$ cat config.mk
export PLATFORM = ihp-sg13g2
export DESIGN_NAME = mips_cpu_store_rmw
export DESIGN_NICKNAME = d
export VERILOG_FILES = /design/src/rtl/store_rmw_pkg.sv /design/src/rtl/mips_cpu_store_rmw_byte_lane_merge.sv /design/src/rtl/mips_cpu_store_rmw.sv
export SDC_FILE = /design/constraint.sdc
export NUM_CORES = 1
export LEC_CHECK = 0
export BUFFER_PORTS_ARGS = -buffer_cell sg13g2_buf_4
export CORE_MARGIN = 30
export CORE_UTILIZATION = 50
export DETAILED_ROUTE_END_ITERATION = 8
export GPL_TIMING_DRIVEN = 0
export PLACE_DENSITY = 0.78
export SLEW_MARGIN = 0
export SYNTH_ARGS = -nofsm -noshare
export SYNTH_HDL_FRONTEND = slang
export SYNTH_SLANG_ARGS = --single-unit
$ cat constraint.sdc
create_clock -name clk -period 1.65 [get_ports clk]
set_input_delay 0.2475 -clock clk [delete_from_list [all_inputs] [get_ports clk]]
set_output_delay 0.2475 -clock clk [all_outputs]
set_load 0.02 [all_outputs]
$ cat src/rtl/store_rmw_pkg.sv
// Shared types, size codes and lane-mask helper for the sub-word store engine.
package store_rmw_pkg;

  // Store engine FSM states.
  typedef enum logic [1:0] {
    ST_IDLE  = 2'd0,
    ST_READ  = 2'd1,
    ST_WRITE = 2'd2
  } state_t;

  // req_size encodings: log2 of the store size in bytes.
  localparam logic [1:0] SZ_BYTE  = 2'd0;
  localparam logic [1:0] SZ_HALF  = 2'd1;
  localparam logic [1:0] SZ_WORD  = 2'd2;
  localparam logic [1:0] SZ_DWORD = 2'd3;

  // Widest data path the helper supports (1024-bit bus = 128 lanes).
  localparam int MAX_LANES = 128;
  localparam int MAX_OFS_W = 7;

  // Little-endian lane mask: (1<<size) contiguous lanes starting at lane ofs.
  // Callers cast the result down to their own lane count.
  function automatic logic [MAX_LANES-1:0] lane_mask(input logic [1:0]           size,
                                                     input logic [MAX_OFS_W-1:0] ofs);
    logic [3:0]           nbytes;
    logic [MAX_LANES-1:0] base;
    nbytes = 4'd1 << size;
    base   = (MAX_LANES'(1) << nbytes) - MAX_LANES'(1);
    return base << ofs;
  endfunction

endpackage

$ cat src/rtl/mips_cpu_store_rmw_byte_lane_merge.sv
// Per-lane byte merge: selected lanes take the new byte, the rest keep the old byte.
module byte_lane_merge #(
  parameter int DATA_W = 32
) (
  input  logic [DATA_W-1:0]   old_i,
  input  logic [DATA_W-1:0]   new_i,
  input  logic [DATA_W/8-1:0] mask_i,
  output logic [DATA_W-1:0]   merged_o
);

  genvar gi;
  generate
    for (gi = 0; gi < DATA_W/8; gi++) begin : g_lane
      // One mux per byte lane.
      assign merged_o[gi*8 +: 8] = mask_i[gi] ? new_i[gi*8 +: 8] : old_i[gi*8 +: 8];
    end
  endgenerate

endmodule

$ cat src/rtl/mips_cpu_store_rmw.sv
// Sub-word store engine for the MIPS datapath. Performs byte/half/word/dword
// stores against a single-port memory with wait-request. Sub-word stores use a
// read-modify-write unless STORE_RMW_BYTEENABLE_EN is defined, in which case
// every store is a single masked write. stall freezes the PC/register file
// while a store is in flight. All outputs are registered.
module mips_cpu_store_rmw
  import store_rmw_pkg::*;
#(
  parameter int DATA_W = 32,
  parameter int ADDR_W = 32
) (
  input  logic                clk,
  input  logic                reset,
  input  logic                clk_enable,
  input  logic                req_valid,
  output logic                req_ready,
  input  logic [1:0]          req_size,
  input  logic [ADDR_W-1:0]   req_addr,
  input  logic [DATA_W-1:0]   req_wdata,
  output logic                stall,
  output logic                done,
  output logic                err,
  output logic [ADDR_W-1:0]   mem_address,
  output logic                mem_read,
  output logic                mem_write,
  output logic [DATA_W/8-1:0] mem_byteenable,
  output logic [DATA_W-1:0]   mem_writedata,
  input  logic [DATA_W-1:0]   mem_readdata,
  input  logic                mem_waitrequest
);

  localparam int LANES = DATA_W / 8;
  localparam int OFS_W = $clog2(LANES);

`ifdef STORE_RMW_BYTEENABLE_EN
  localparam bit BE_MODE = 1'b1;
`else
  localparam bit BE_MODE = 1'b0;
`endif

  state_t              state_q, state_d;
  logic                req_ready_q, req_ready_d;
  logic                stall_q, stall_d;
  logic                done_q, done_d;
  logic                err_q, err_d;
  logic                mem_read_q, mem_read_d;
  logic                mem_write_q, mem_write_d;
  logic [ADDR_W-1:0]   mem_address_q, mem_address_d;
  logic [DATA_W-1:0]   mem_writedata_q, mem_writedata_d;
  logic [LANES-1:0]    mem_byteenable_q, mem_byteenable_d;
  // Latched, lane-aligned store data and its lane mask for the RMW write.
  logic [DATA_W-1:0]   wdata_q, wdata_d;
  logic [LANES-1:0]    mask_q, mask_d;

  // Request decode.
  logic [OFS_W-1:0]    req_ofs;
  logic [LANES-1:0]    req_mask;
  logic [DATA_W-1:0]   req_shifted;
  logic [2:0]          align_bits;
  logic                req_misaligned;
  logic                req_size_bad;
  logic                req_bad;
  logic                req_full;
  logic                req_direct;
  logic                req_accept;

  // Merge results: direct write (zero background) and RMW write (read background).
  logic [DATA_W-1:0]   merged_req;
  logic [DATA_W-1:0]   merged_rmw;

  assign req_ofs        = req_addr[OFS_W-1:0];
  assign req_mask       = LANES'(lane_mask(req_size, MAX_OFS_W'(req_ofs)));
  assign req_shifted    = req_wdata << {req_ofs, 3'b000};
  assign align_bits     = 3'((4'd1 << req_size) - 4'd1);
  assign req_misaligned = |(req_addr[2:0] & align_bits);
  assign req_size_bad   = int'(req_size) > OFS_W;
  assign req_bad        = req_misaligned || req_size_bad;
  assign req_full       = int'(req_size) == OFS_W;
  assign req_direct     = req_full || BE_MODE;
  assign req_accept     = req_valid && req_ready_q;

  // Unselected lanes of a direct write are zero; for a full-width store every
  // lane is selected so this is simply the request data.
  byte_lane_merge #(.DATA_W(DATA_W)) u_merge_req (
    .old_i    ('0),
    .new_i    (req_shifted),
    .mask_i   (req_mask),
    .merged_o (merged_req)
  );

  // RMW: new bytes over the word returned by the read.
  byte_lane_merge #(.DATA_W(DATA_W)) u_merge_rmw (
    .old_i    (mem_readdata),
    .new_i    (wdata_q),
    .mask_i   (mask_q),
    .merged_o (merged_rmw)
  );

  // State and registered outputs; clk_enable low freezes everything.
  always_ff @(posedge clk or negedge reset) begin
    if (!reset) begin
      state_q          <= ST_IDLE;
      req_ready_q      <= 1'b1;
      stall_q          <= 1'b0;
      done_q           <= 1'b0;
      err_q            <= 1'b0;
      mem_read_q       <= 1'b0;
      mem_write_q      <= 1'b0;
      mem_address_q    <= '0;
      mem_writedata_q  <= '0;
      mem_byteenable_q <= '0;
      wdata_q          <= '0;
      mask_q           <= '0;
    end else if (clk_enable) begin
      state_q          <= state_d;
      req_ready_q      <= req_ready_d;
      stall_q          <= stall_d;
      done_q           <= done_d;
      err_q            <= err_d;
      mem_read_q       <= mem_read_d;
      mem_write_q      <= mem_write_d;
      mem_address_q    <= mem_address_d;
      mem_writedata_q  <= mem_writedata_d;
      mem_byteenable_q <= mem_byteenable_d;
      wdata_q          <= wdata_d;
      mask_q           <= mask_d;
    end
  end

  // Next-state: direct stores skip READ; strobes advance only when accepted.
  always_comb begin
    state_d = state_q;
    unique case (state_q)
      ST_IDLE: begin
        if (req_accept && !req_bad) begin
          state_d = req_direct ? ST_WRITE : ST_READ;
        end
      end
      ST_READ: begin
        if (!mem_waitrequest) state_d = ST_WRITE;
      end
      ST_WRITE: begin
        if (!mem_waitrequest) state_d = ST_IDLE;
      end
      default: state_d = ST_IDLE;
    endcase
  end

  // Next values of the registered outputs; bus fields hold while a strobe waits.
  always_comb begin
    req_ready_d      = (state_d == ST_IDLE);
    stall_d          = (state_d != ST_IDLE);
    done_d           = 1'b0;
    err_d            = 1'b0;
    mem_read_d       = mem_read_q;
    mem_write_d      = mem_write_q;
    mem_address_d    = mem_address_q;
    mem_writedata_d  = mem_writedata_q;
    mem_byteenable_d = mem_byteenable_q;
    wdata_d          = wdata_q;
    mask_d           = mask_q;
    unique case (state_q)
      ST_IDLE: begin
        if (req_accept) begin
          if (req_bad) begin
            err_d = 1'b1;
          end else begin
            mem_address_d = {req_addr[ADDR_W-1:OFS_W], {OFS_W{1'b0}}};
            wdata_d       = req_shifted;
            mask_d        = req_mask;
            if (req_direct) begin
              mem_write_d      = 1'b1;
              mem_writedata_d  = merged_req;
              mem_byteenable_d = BE_MODE ? req_mask : '1;
            end else begin
              mem_read_d = 1'b1;
            end
          end
        end
      end
      ST_READ: begin
        if (!mem_waitrequest) begin
          mem_read_d       = 1'b0;
          mem_write_d      = 1'b1;
          mem_writedata_d  = merged_rmw;
          mem_byteenable_d = '1;
        end
      end
      ST_WRITE: begin
        if (!mem_waitrequest) begin
          mem_write_d = 1'b0;
          done_d      = 1'b1;
        end
      end
      default: begin
        mem_read_d  = 1'b0;
        mem_write_d = 1'b0;
      end
    endcase
  end

  assign req_ready      = req_ready_q;
  assign stall          = stall_q;
  assign done           = done_q;
  assign err            = err_q;
  assign mem_address    = mem_address_q;
  assign mem_read       = mem_read_q;
  assign mem_write      = mem_write_q;
  assign mem_byteenable = mem_byteenable_q;
  assign mem_writedata  = mem_writedata_q;

endmodule

==> impl_metrics.tcl, run 1 <==
set metrics [dict create \
    grt_first_pass_wirelength_um 40000 \
    nWellTaps 0 \
    p_leak_nw 540 \
    num_io_pins 177 \
    root_buffer "buf_8" \
    core-area_um2 20700 \
    end_kind "register" \
    seq_area_frac_synth_pct 50.3 \
    dr.pass1.iters 4 \
    drive_gt1_share_pct 30.1 \
    place.gp.congestion 0.585 \
    netlist_area_um2 10400 \
    syn_inst 515 \
    cts_sinks 107 \
    synthFlopType "dfrbpq_1" \
    ir_worst_vdd_v 0.00609 \
    finalSetupViolCount 0 \
    final.setup.worst_slack_ps 110 \
    die-width_um 204 \
    routed_via_density 6.30 \
    fin_skew_ps 10.0 \
    track_usage_pct 8.77 \
    fin_crit_sh_pct 93.3 \
    wl_metal3_um 12900 \
    synth_cell_types 32 \
    worstSetupPathType "input pin to register" \
    final_cell_mix "181 x buf_4, 121 x mux2_1, 107 x dfrbpq_1, 68 x buf_1, 51 x o21ai_1" \
    vias 4818 \
    ctsHoldBuffers 0 \
    status "complete, but fails checks" \
    finalPower_mw 10.9 \
    cts.path.max_buffers 2 \
    final_nets 865 \
    die_area_um2 41800 \
    portBuffers 170 \
    clk_pin_slew_worst_paths_ps 30 \
    final.min_clock_period_ps 1540 \
    numCtsBuffers 17 \
    grt_antenna_before_repair 0 \
    arrival_ps 1720 \
    final_common_cell "buf_4" \
    hold_viol 0 \
    die_y_um 204 \
    hold_ws_ps 141 \
    syn2layout_area_growth_pct 35.8 \
    maxCapViolations 0 \
    relSlewSlack_pct 84.9 \
    worst_setup_path_start_kind "input pin" \
    pre_cts_slack_ps -629 \
    cp.required_ps 1830 \
    synth-seq-cells 107 \
    ant_nets 0 \
    clk_latency_ps 300 \
    syn_avg_cell_area_um2 20.2 \
    row_count 38 \
    path_max_fanout 8 \
    wire_per_inst_um 36.7 \
    rsz0062_at_grt "false" \
    cts_tree "built" \
    first_iter_violations 419 \
    first_global_vias 5057 \
    fmax_mhz 649 \
    min_path_type "input pin to register" \
    drv_slew 0 \
    start_util_pct 50.4 \
    grt_max_degree 17 \
    dp_hpwl_um 23200 \
    drt_wl_total_um 28100 \
    antenna_cells 0 \
    wl_metal4_um 1150 \
    drc 0 \
    violations "fanout limit" \
    power.density_nw_per_um2 772 \
    fanout_violations 1 \
    htreeDepth 4 \
    grt_overflow_total 0 \
    yosys_warnings 1 \
    tightest_slew_ps 379 \
    wirelength_metal2_um 14000 \
]
[report_power, final]
part	total [mW]	switching, mW	internal, mW
sequential	5.43	0.392	5.03
combinational	3.28	1.44	1.84
clock	2.21	0.750	1.46
total	10.9	2.58	8.34
[kinds of logic after synthesis]
family	count (synthesis)	share of synthesized area (%)
flip-flops	107	50.3
XOR/XNOR	1	0.139
other	1	0.0697
multiplexers	129	24.0
buffers and inverters	65	6.50
AO/OA/AOI/OAI	98	9.40
AND/OR/NAND/NOR	114	9.56
[cells in the mapped netlist, types with 4 or more instances]
master,n,area share [%]
nand2_1,42,2.9
o21ai_1,51,4.4
nor2b_1,19,1.7
nor4_1,12,1.3
buf_1,21,1.5
a21o_1,20,2.4
mux2_1,121,21
inv_1,14,0.73
buf_2,18,1.6
a22oi_1,7,0.73
nor2_1,11,0.77
mux4_1,8,2.9
dfrbpq_1,107,50
buf_4,7,0.98
nand3_1,4,0.35
a21oi_1,19,1.7
nand2b_1,13,1.1
[stage by stage]
stage	area (um2)	instances	TNS (ps)	util, %
after floorplan	10400	516	0	-
after global routing	14200	765	0	68.4
after CTS	14100	764	0	68.3
after detailed placement	13300	739	-20930	64.2
after global placement	12900	686	0	62.3
final	14200	765	0	68.4
[worst max-delay path, stage by stage]
cell      delay, ps
buf_4            70
buf_2            90
buf_1           160
o21ai_1          80
a21oi_1          90
buf_2           100
buf_2           140
nand2b_1        100
buf_4            90
buf_1           170
buf_2           150
buf_2           150
o21ai_1          80
[flip-flops by register name, summed over array words and instances (netlist names)]
| signal | cells |
|---|---|
| stall | 1 |
| wdata_q | 32 |
| mask_q | 4 |
| err | 1 |
| done | 1 |
| mem_byteenable | 1 |
| mem_read | 1 |
| state_q | 2 |
| req_ready | 1 |
| mem_address | 30 |
| mem_writedata | 32 |
| mem_write | 1 |
[area by class of cell]
class	instances	area (um2)
fillers	927	6530
flip-flops and latches	107	5240
multi-input cells	342	4490
repair buffers	227	2950
clock buffers	17	749
plain buffers	51	601
inverters	14	76.2
clock inverters	5	27.2
tie cells	2	14.5
[metal layers]
metal | GRT usage [%] | share of wire [%] | vias up
Metal1 | - | - | 2401
Metal2 | 21.1 | 50 | 2271
Metal3 | 14.4 | 46 | 144
Metal4 | 0.253 | 4.1 | 2
Metal5 | 0 | 0.14 | -
[worst paths after layout]
kind | start | endpoint | slack [ps] | cells after the start
worst max-delay path | req_size[1] | wdata_q[2]$_DFFE_PN0P_ | 110 | 13
worst min-delay path | req_addr[8] | mem_address[8]$_DFFE_PN0P_ | 140 | 2
worst max register to register | state_q[1]$_DFFE_PN0P_ | wdata_q[29]$_DFFE_PN0P_ | 110 | 12
worst min register to register | wdata_q[3]$_DFFE_PN0P_ | wdata_q[3]$_DFFE_PN0P_ | 300 | 2
max in group asynchronous | reset | mem_writedata[19]$_DFFE_PN0P_ | 830 | 4
min in group asynchronous | reset | stall$_DFFE_PN0P_ | 280 | 2
[timing repair]
action	CTS	global route
cloned	0	0
resized for setup	12	6
setup endpoints to repair	44	42
pin swaps	2	1
setup buffers	3	1
No activity file was read; power rests on OpenSTA's default activity.
==> inputs of run 2 (changes only) <==
--- a/config.mk
+++ b/config.mk
@@ -6,11 +6,13 @@
 export NUM_CORES = 1
 export LEC_CHECK = 0
 export BUFFER_PORTS_ARGS = -buffer_cell sg13g2_buf_4
+export CELL_PAD_IN_SITES_DETAIL_PLACEMENT = 1
+export CELL_PAD_IN_SITES_GLOBAL_PLACEMENT = 1
 export CORE_MARGIN = 30
-export CORE_UTILIZATION = 50
+export CORE_UTILIZATION = 43
 export DETAILED_ROUTE_END_ITERATION = 8
 export GPL_TIMING_DRIVEN = 0
-export PLACE_DENSITY = 0.78
+export PLACE_DENSITY_LB_ADDON = 0.1
 export SLEW_MARGIN = 0
 export SYNTH_ARGS = -nofsm -noshare
 export SYNTH_HDL_FRONTEND = slang
==> impl_metrics.tcl, run 2 (synthesized netlist as in run 1, its figures left out) <==
set metrics [dict create \
    status "complete, but fails checks" \
    violations "fanout limit" \
    numCtsBuffers 17 \
    r2r_end "wdata_q[24]$_DFFE_PN0P_" \
    final_cell_mix "180 x buf_4, 121 x mux2_1, 107 x dfrbpq_1, 68 x buf_1, 51 x o21ai_1" \
    fin_crit_sh_pct 94.8 \
    seqPwrFrac_pct 49.6 \
    r2r-start "state_q[1]$_DFFE_PN0P_" \
    wl_metal3_um 13800 \
    core-area_um2 24000 \
    grt_first_pass_wirelength_um 42800 \
    ant_nets 0 \
    wirelength_metal2_um 15600 \
    drc 0 \
    antenna_cells 0 \
    dr.pass1.iters 4 \
    drive_gt1_share_pct 30.2 \
    whs_path_depth 2 \
    path_max_fanout 8 \
    drv_slew 0 \
    cts.path.max_buffers 2 \
    arrival_ps 1750 \
    combPwrFrac_pct 30.1 \
    min_path_type "input pin to register" \
    tightest_slew_ps 325 \
    die-width_um 216 \
    power.density_nw_per_um2 772 \
    fanout_violations 1 \
    min_to "mem_address[29]$_DFFE_PN0P_" \
    power.internal_mw 8.33 \
    first_iter_violations 245 \
    worstSetupPathType "register to register" \
    first_global_vias 5299 \
    reg2reg_slack_ps 90 \
    hold_viol 0 \
    track_usage_pct 8.61 \
    grt_max_degree 17 \
    syn2layout_area_growth_pct 35.9 \
    vias 4785 \
    nWellTaps 0 \
    root_buffer "buf_8" \
    die_y_um 216 \
    place.gp.congestion 0.565 \
    wl_metal4_um 601 \
    hp-start "req_addr[29]" \
    clk_pin_slew_worst_paths_ps 30 \
    final.min_clock_period_ps 1560 \
    fillers 1441 \
    fin_skew_ps 3.04 \
    fin_cells 766 \
    grt_antenna_before_repair 0 \
    dp_cells 740 \
    grt_overflow_total 0 \
    maxCapViolations 0 \
    dp_hpwl_um 25000 \
    finalSetupViolCount 0 \
    routed_via_density 6.25 \
    ctsHoldBuffers 0 \
    row_count 41 \
    reg2regPathDepth 12 \
    end_kind "register" \
    relSlewSlack_pct 87.1 \
    portBuffers 170 \
    start_util_pct 43.4 \
    final_common_cell "buf_4" \
    fmax_mhz 639 \
    ir_worst_vdd_v 0.0136 \
    clk_latency_ps 300 \
    cp.required_ps 1830 \
    num_io_pins 177 \
    p_switching_mw 2.59 \
    cts_tree "built" \
    p_leak_nw 679 \
    pwr-share-clk_pct 20.4 \
    wire_per_inst_um 39.3 \
    final_nets 866 \
    post-route-util_pct 58.9 \
    cts_sinks 107 \
    drt_wl_total_um 30100 \
    die_area_um2 46500 \
    htreeDepth 4 \
    rsz0062_at_grt "false" \
    p_sw_share_pct 23.7 \
    worst_setup_path_start_kind "register" \
]
-- run 2: cell types whose count changed in the layout (fill, tap and decap cells not counted), sizes merged --
| cell | before | now |
|---|---|---|
| buf | 295 | 296 |
-- run 2: metal layers --
layer   vias to the layer above  track usage [%]  part of all wire (%)
Metal1                     2400                -                     -
Metal2                     2294             20.9                    52
Metal3                       87             14.2                    46
Metal4                        4           0.0765                   2.0
Metal5                        -                0                  0.16
-- run 2: per-stage QoR --
step | hold WS (ps) | setup TNS, ps | cell area [um2] | total power, mW | setup slack (ps)
after global placement | 280 | 0 | 12900 | 8.60 | 233
after detailed placement | 287 | -24190 | 13300 | 8.77 | -674
final | 137 | 0 | 14200 | 10.9 | 85.0
after global routing | 109 | 0 | 14200 | 11.4 | 6.74
after floorplan | 270 | 0 | 10400 | 7.13 | 463
after CTS | 108 | 0 | 14100 | 11.0 | 10.4
-- run 2: power groups by stage --
stage,registers (mW),clock network [mW],logic (mW)
after floorplan,5.74,0,1.39
after global placement,5.42,0,3.18
after detailed placement,5.45,0,3.32
after CTS,5.43,2.27,3.34
after global routing,5.52,2.36,3.55
final,5.42,2.23,3.29
-- run 2: critical path, stage by stage (launching register included) --
cell and delay [ps]:
dfrbpq_1 180, buf_8 80, buf_2 100, nand2b_2 120, or3_1 130, buf_4 80
buf_4 90, nor2_2 90, buf_8 100, buf_8 100, buf_16 80, buf_4 120
mux2_1 170
-- run 2: how the worst max path moves through the flow --
stage,from,end,slack (ps),depth (start not counted)
3_3_place_gp,req_addr[1],mem_writedata[22]$_DFFE_PN0P_,230,7
3_5_place_dp,state_q[1]$_DFFE_PN0P_,wdata_q[19]$_DFFE_PN0P_,-670,12
2_1_floorplan,clk_enable,mask_q[0]$_DFFE_PN0P_,460,8
4_1_cts,state_q[1]$_DFFE_PN0P_,mem_address[11]$_DFFE_PN0P_,10,11
6_report,state_q[1]$_DFFE_PN0P_,wdata_q[24]$_DFFE_PN0P_,90,12
5_1_grt,state_q[1]$_DFFE_PN0P_,mem_writedata[10]$_DFFE_PN0P_,7,9
-- run 2: area by class of cell --
type	instances	area, um2	area share, %
flip-flops and latches	107	5240	37.0
tie cells	2	14.5	0.103
clock inverters	5	27.2	0.192
plain buffers	51	601	4.24
inverters	14	76.2	0.538
multi-input cells	342	4490	31.7
clock buffers	17	749	5.29
repair buffers	228	2950	20.9
-- run 2: what timing repair did --
item,CTS,global route
resized for setup,12,6
setup buffers,3,1
pin swaps,2,1
setup endpoints to repair,48,40
==> inputs of run 3 (changes only) <==
--- a/config.mk
+++ b/config.mk
@@ -12,7 +12,7 @@
 export CORE_UTILIZATION = 43
 export DETAILED_ROUTE_END_ITERATION = 8
 export GPL_TIMING_DRIVEN = 0
-export PLACE_DENSITY_LB_ADDON = 0.1
+export PLACE_DENSITY_LB_ADDON = 0.3
 export SLEW_MARGIN = 0
 export SYNTH_ARGS = -nofsm -noshare
 export SYNTH_HDL_FRONTEND = slang
==> impl_metrics.tcl, run 3 (synthesized netlist as in run 1, its figures left out) <==
set metrics [dict create \
    grt_antenna_before_repair 0 \
    portBuffers 170 \
    cts_sinks 107 \
    arrival_ps 1750 \
    fmax_mhz 638 \
    ctsHoldBuffers 0 \
    final_nets 866 \
    relSlewSlack_pct 86.3 \
    fanout_violations 1 \
    core-area_um2 24000 \
    reg2regPathDepth 10 \
    clk_pin_slew_worst_paths_ps 30 \
    antenna_cells 0 \
    root_buffer "buf_8" \
    dp_cells 741 \
    cp.required_ps 1830 \
    status "complete, but fails checks" \
    place_area_um2 13300 \
    row_count 41 \
    min_to "mem_address[4]$_DFFE_PN0P_" \
    p_leak_nw 671 \
    r2r_end "mem_address[16]$_DFFE_PN0P_" \
    drc 0 \
    grt_max_degree 17 \
    drv_slew 0 \
    final.min_clock_period_ps 1570 \
    whs_path_depth 2 \
    end_kind "register" \
    syn2layout_area_growth_pct 36.0 \
    vias 4861 \
    finalPower_mw 11.0 \
    fillers 1481 \
    pre_cts_slack_ps -685 \
    fin_cells 766 \
    first_global_vias 5312 \
    ir_worst_vdd_v 0.0179 \
    path_max_fanout 8 \
    final_cell_mix "178 x buf_4, 121 x mux2_1, 107 x dfrbpq_1, 69 x buf_1, 51 x o21ai_1" \
    reg2reg_slack_ps 80 \
    nWellTaps 0 \
    drt_wl_total_um 30900 \
    num_io_pins 177 \
    design_area_um2 14200 \
    worstSetupPathType "register to register" \
    numCtsBuffers 17 \
    start_util_pct 43.4 \
    final.setup.worst_slack_ps 83.5 \
    grt_overflow_total 0 \
    maxCapViolations 0 \
    cts_tree "built" \
    dr.pass1.iters 4 \
    power.density_nw_per_um2 776 \
    htreeDepth 4 \
    tightest_slew_ps 344 \
    r2r-start "state_q[1]$_DFFE_PN0P_" \
    place.gp.congestion 0.567 \
    rsz0062_at_grt "false" \
    wire_per_inst_um 40.3 \
    multi_input_area_um2 4490 \
    hold_ws_ps 137 \
    dp_hpwl_um 25400 \
    die_y_um 216 \
    hp-start "req_addr[4]" \
    track_usage_pct 8.80 \
    first_iter_violations 233 \
    hold_viol 0 \
    final_common_cell "buf_4" \
    cts.path.max_buffers 2 \
    die-width_um 216 \
    finalSetupViolCount 0 \
    worst_setup_path_start_kind "register" \
    violations "fanout limit" \
    die_area_um2 46500 \
    fin_crit_sh_pct 94.9 \
    ant_nets 0 \
    grt_first_pass_wirelength_um 43800 \
    routed_via_density 6.35 \
    crit_start "state_q[1]$_DFFE_PN0P_" \
    clk_latency_ps 300 \
    min_path_type "input pin to register" \
    fin_skew_ps 3.79 \
    drive_gt1_share_pct 30.0 \
    area.sequential_um2 5240 \
]
## run 3: critical path: stages, from the launching register on
cell,delay (ps)
dfrbpq_1,190
buf_8,80
buf_2,110
nand2b_2,130
or3_1,130
buf_4,80
buf_4,90
nor2_2,90
buf_4,130
buf_1,200
mux2_1,210
## run 3: timing repair
item	in CTS	in global routing
setup endpoints to repair	50	38
cloned	0	0
pin swaps	2	1
setup buffers	2	1
resized for setup	13	6
## run 3: worst max-delay path by stage
stage / end
after floorplan: mask_q[0]$_DFFE_PN0P_
after global placement: wdata_q[19]$_DFFE_PN0P_
after detailed placement: wdata_q[19]$_DFFE_PN0P_
after CTS: wdata_q[2]$_DFFE_PN0P_
after global routing: mem_address[18]$_DFFE_PN0P_
final: mem_address[16]$_DFFE_PN0P_
## run 3: per-stage QoR
stage / utilization [%] / setup TNS, ps
after floorplan: - / 0
after global placement: 53.7 / 0
after detailed placement: 55.3 / -23200
after CTS: 58.8 / 0
after global routing: 59.0 / 0
final: 59.0 / 0
## run 3: layer usage
metal	track usage, %	wire length, um	share of wire (%)
Metal2	22.3	16700	54
Metal4	0.201	939	3.0
Metal5	0	10	0.032
Metal3	13.6	13200	43
## run 3: cell type report
type / count / area share [%]
Sequential cell: 107 / 37.0
Clock buffer: 17 / 5.29
Buffer: 51 / 4.24
Inverter: 14 / 0.538
Multi-Input combinational cell: 342 / 31.7
Timing Repair Buffer: 228 / 21.0
Clock inverter: 5 / 0.192
Tie cell: 2 / 0.102
## run 3: power by group
group	internal, mW	switching, mW
sequential	5.03	0.402
combinational	1.84	1.47
clock	1.46	0.783
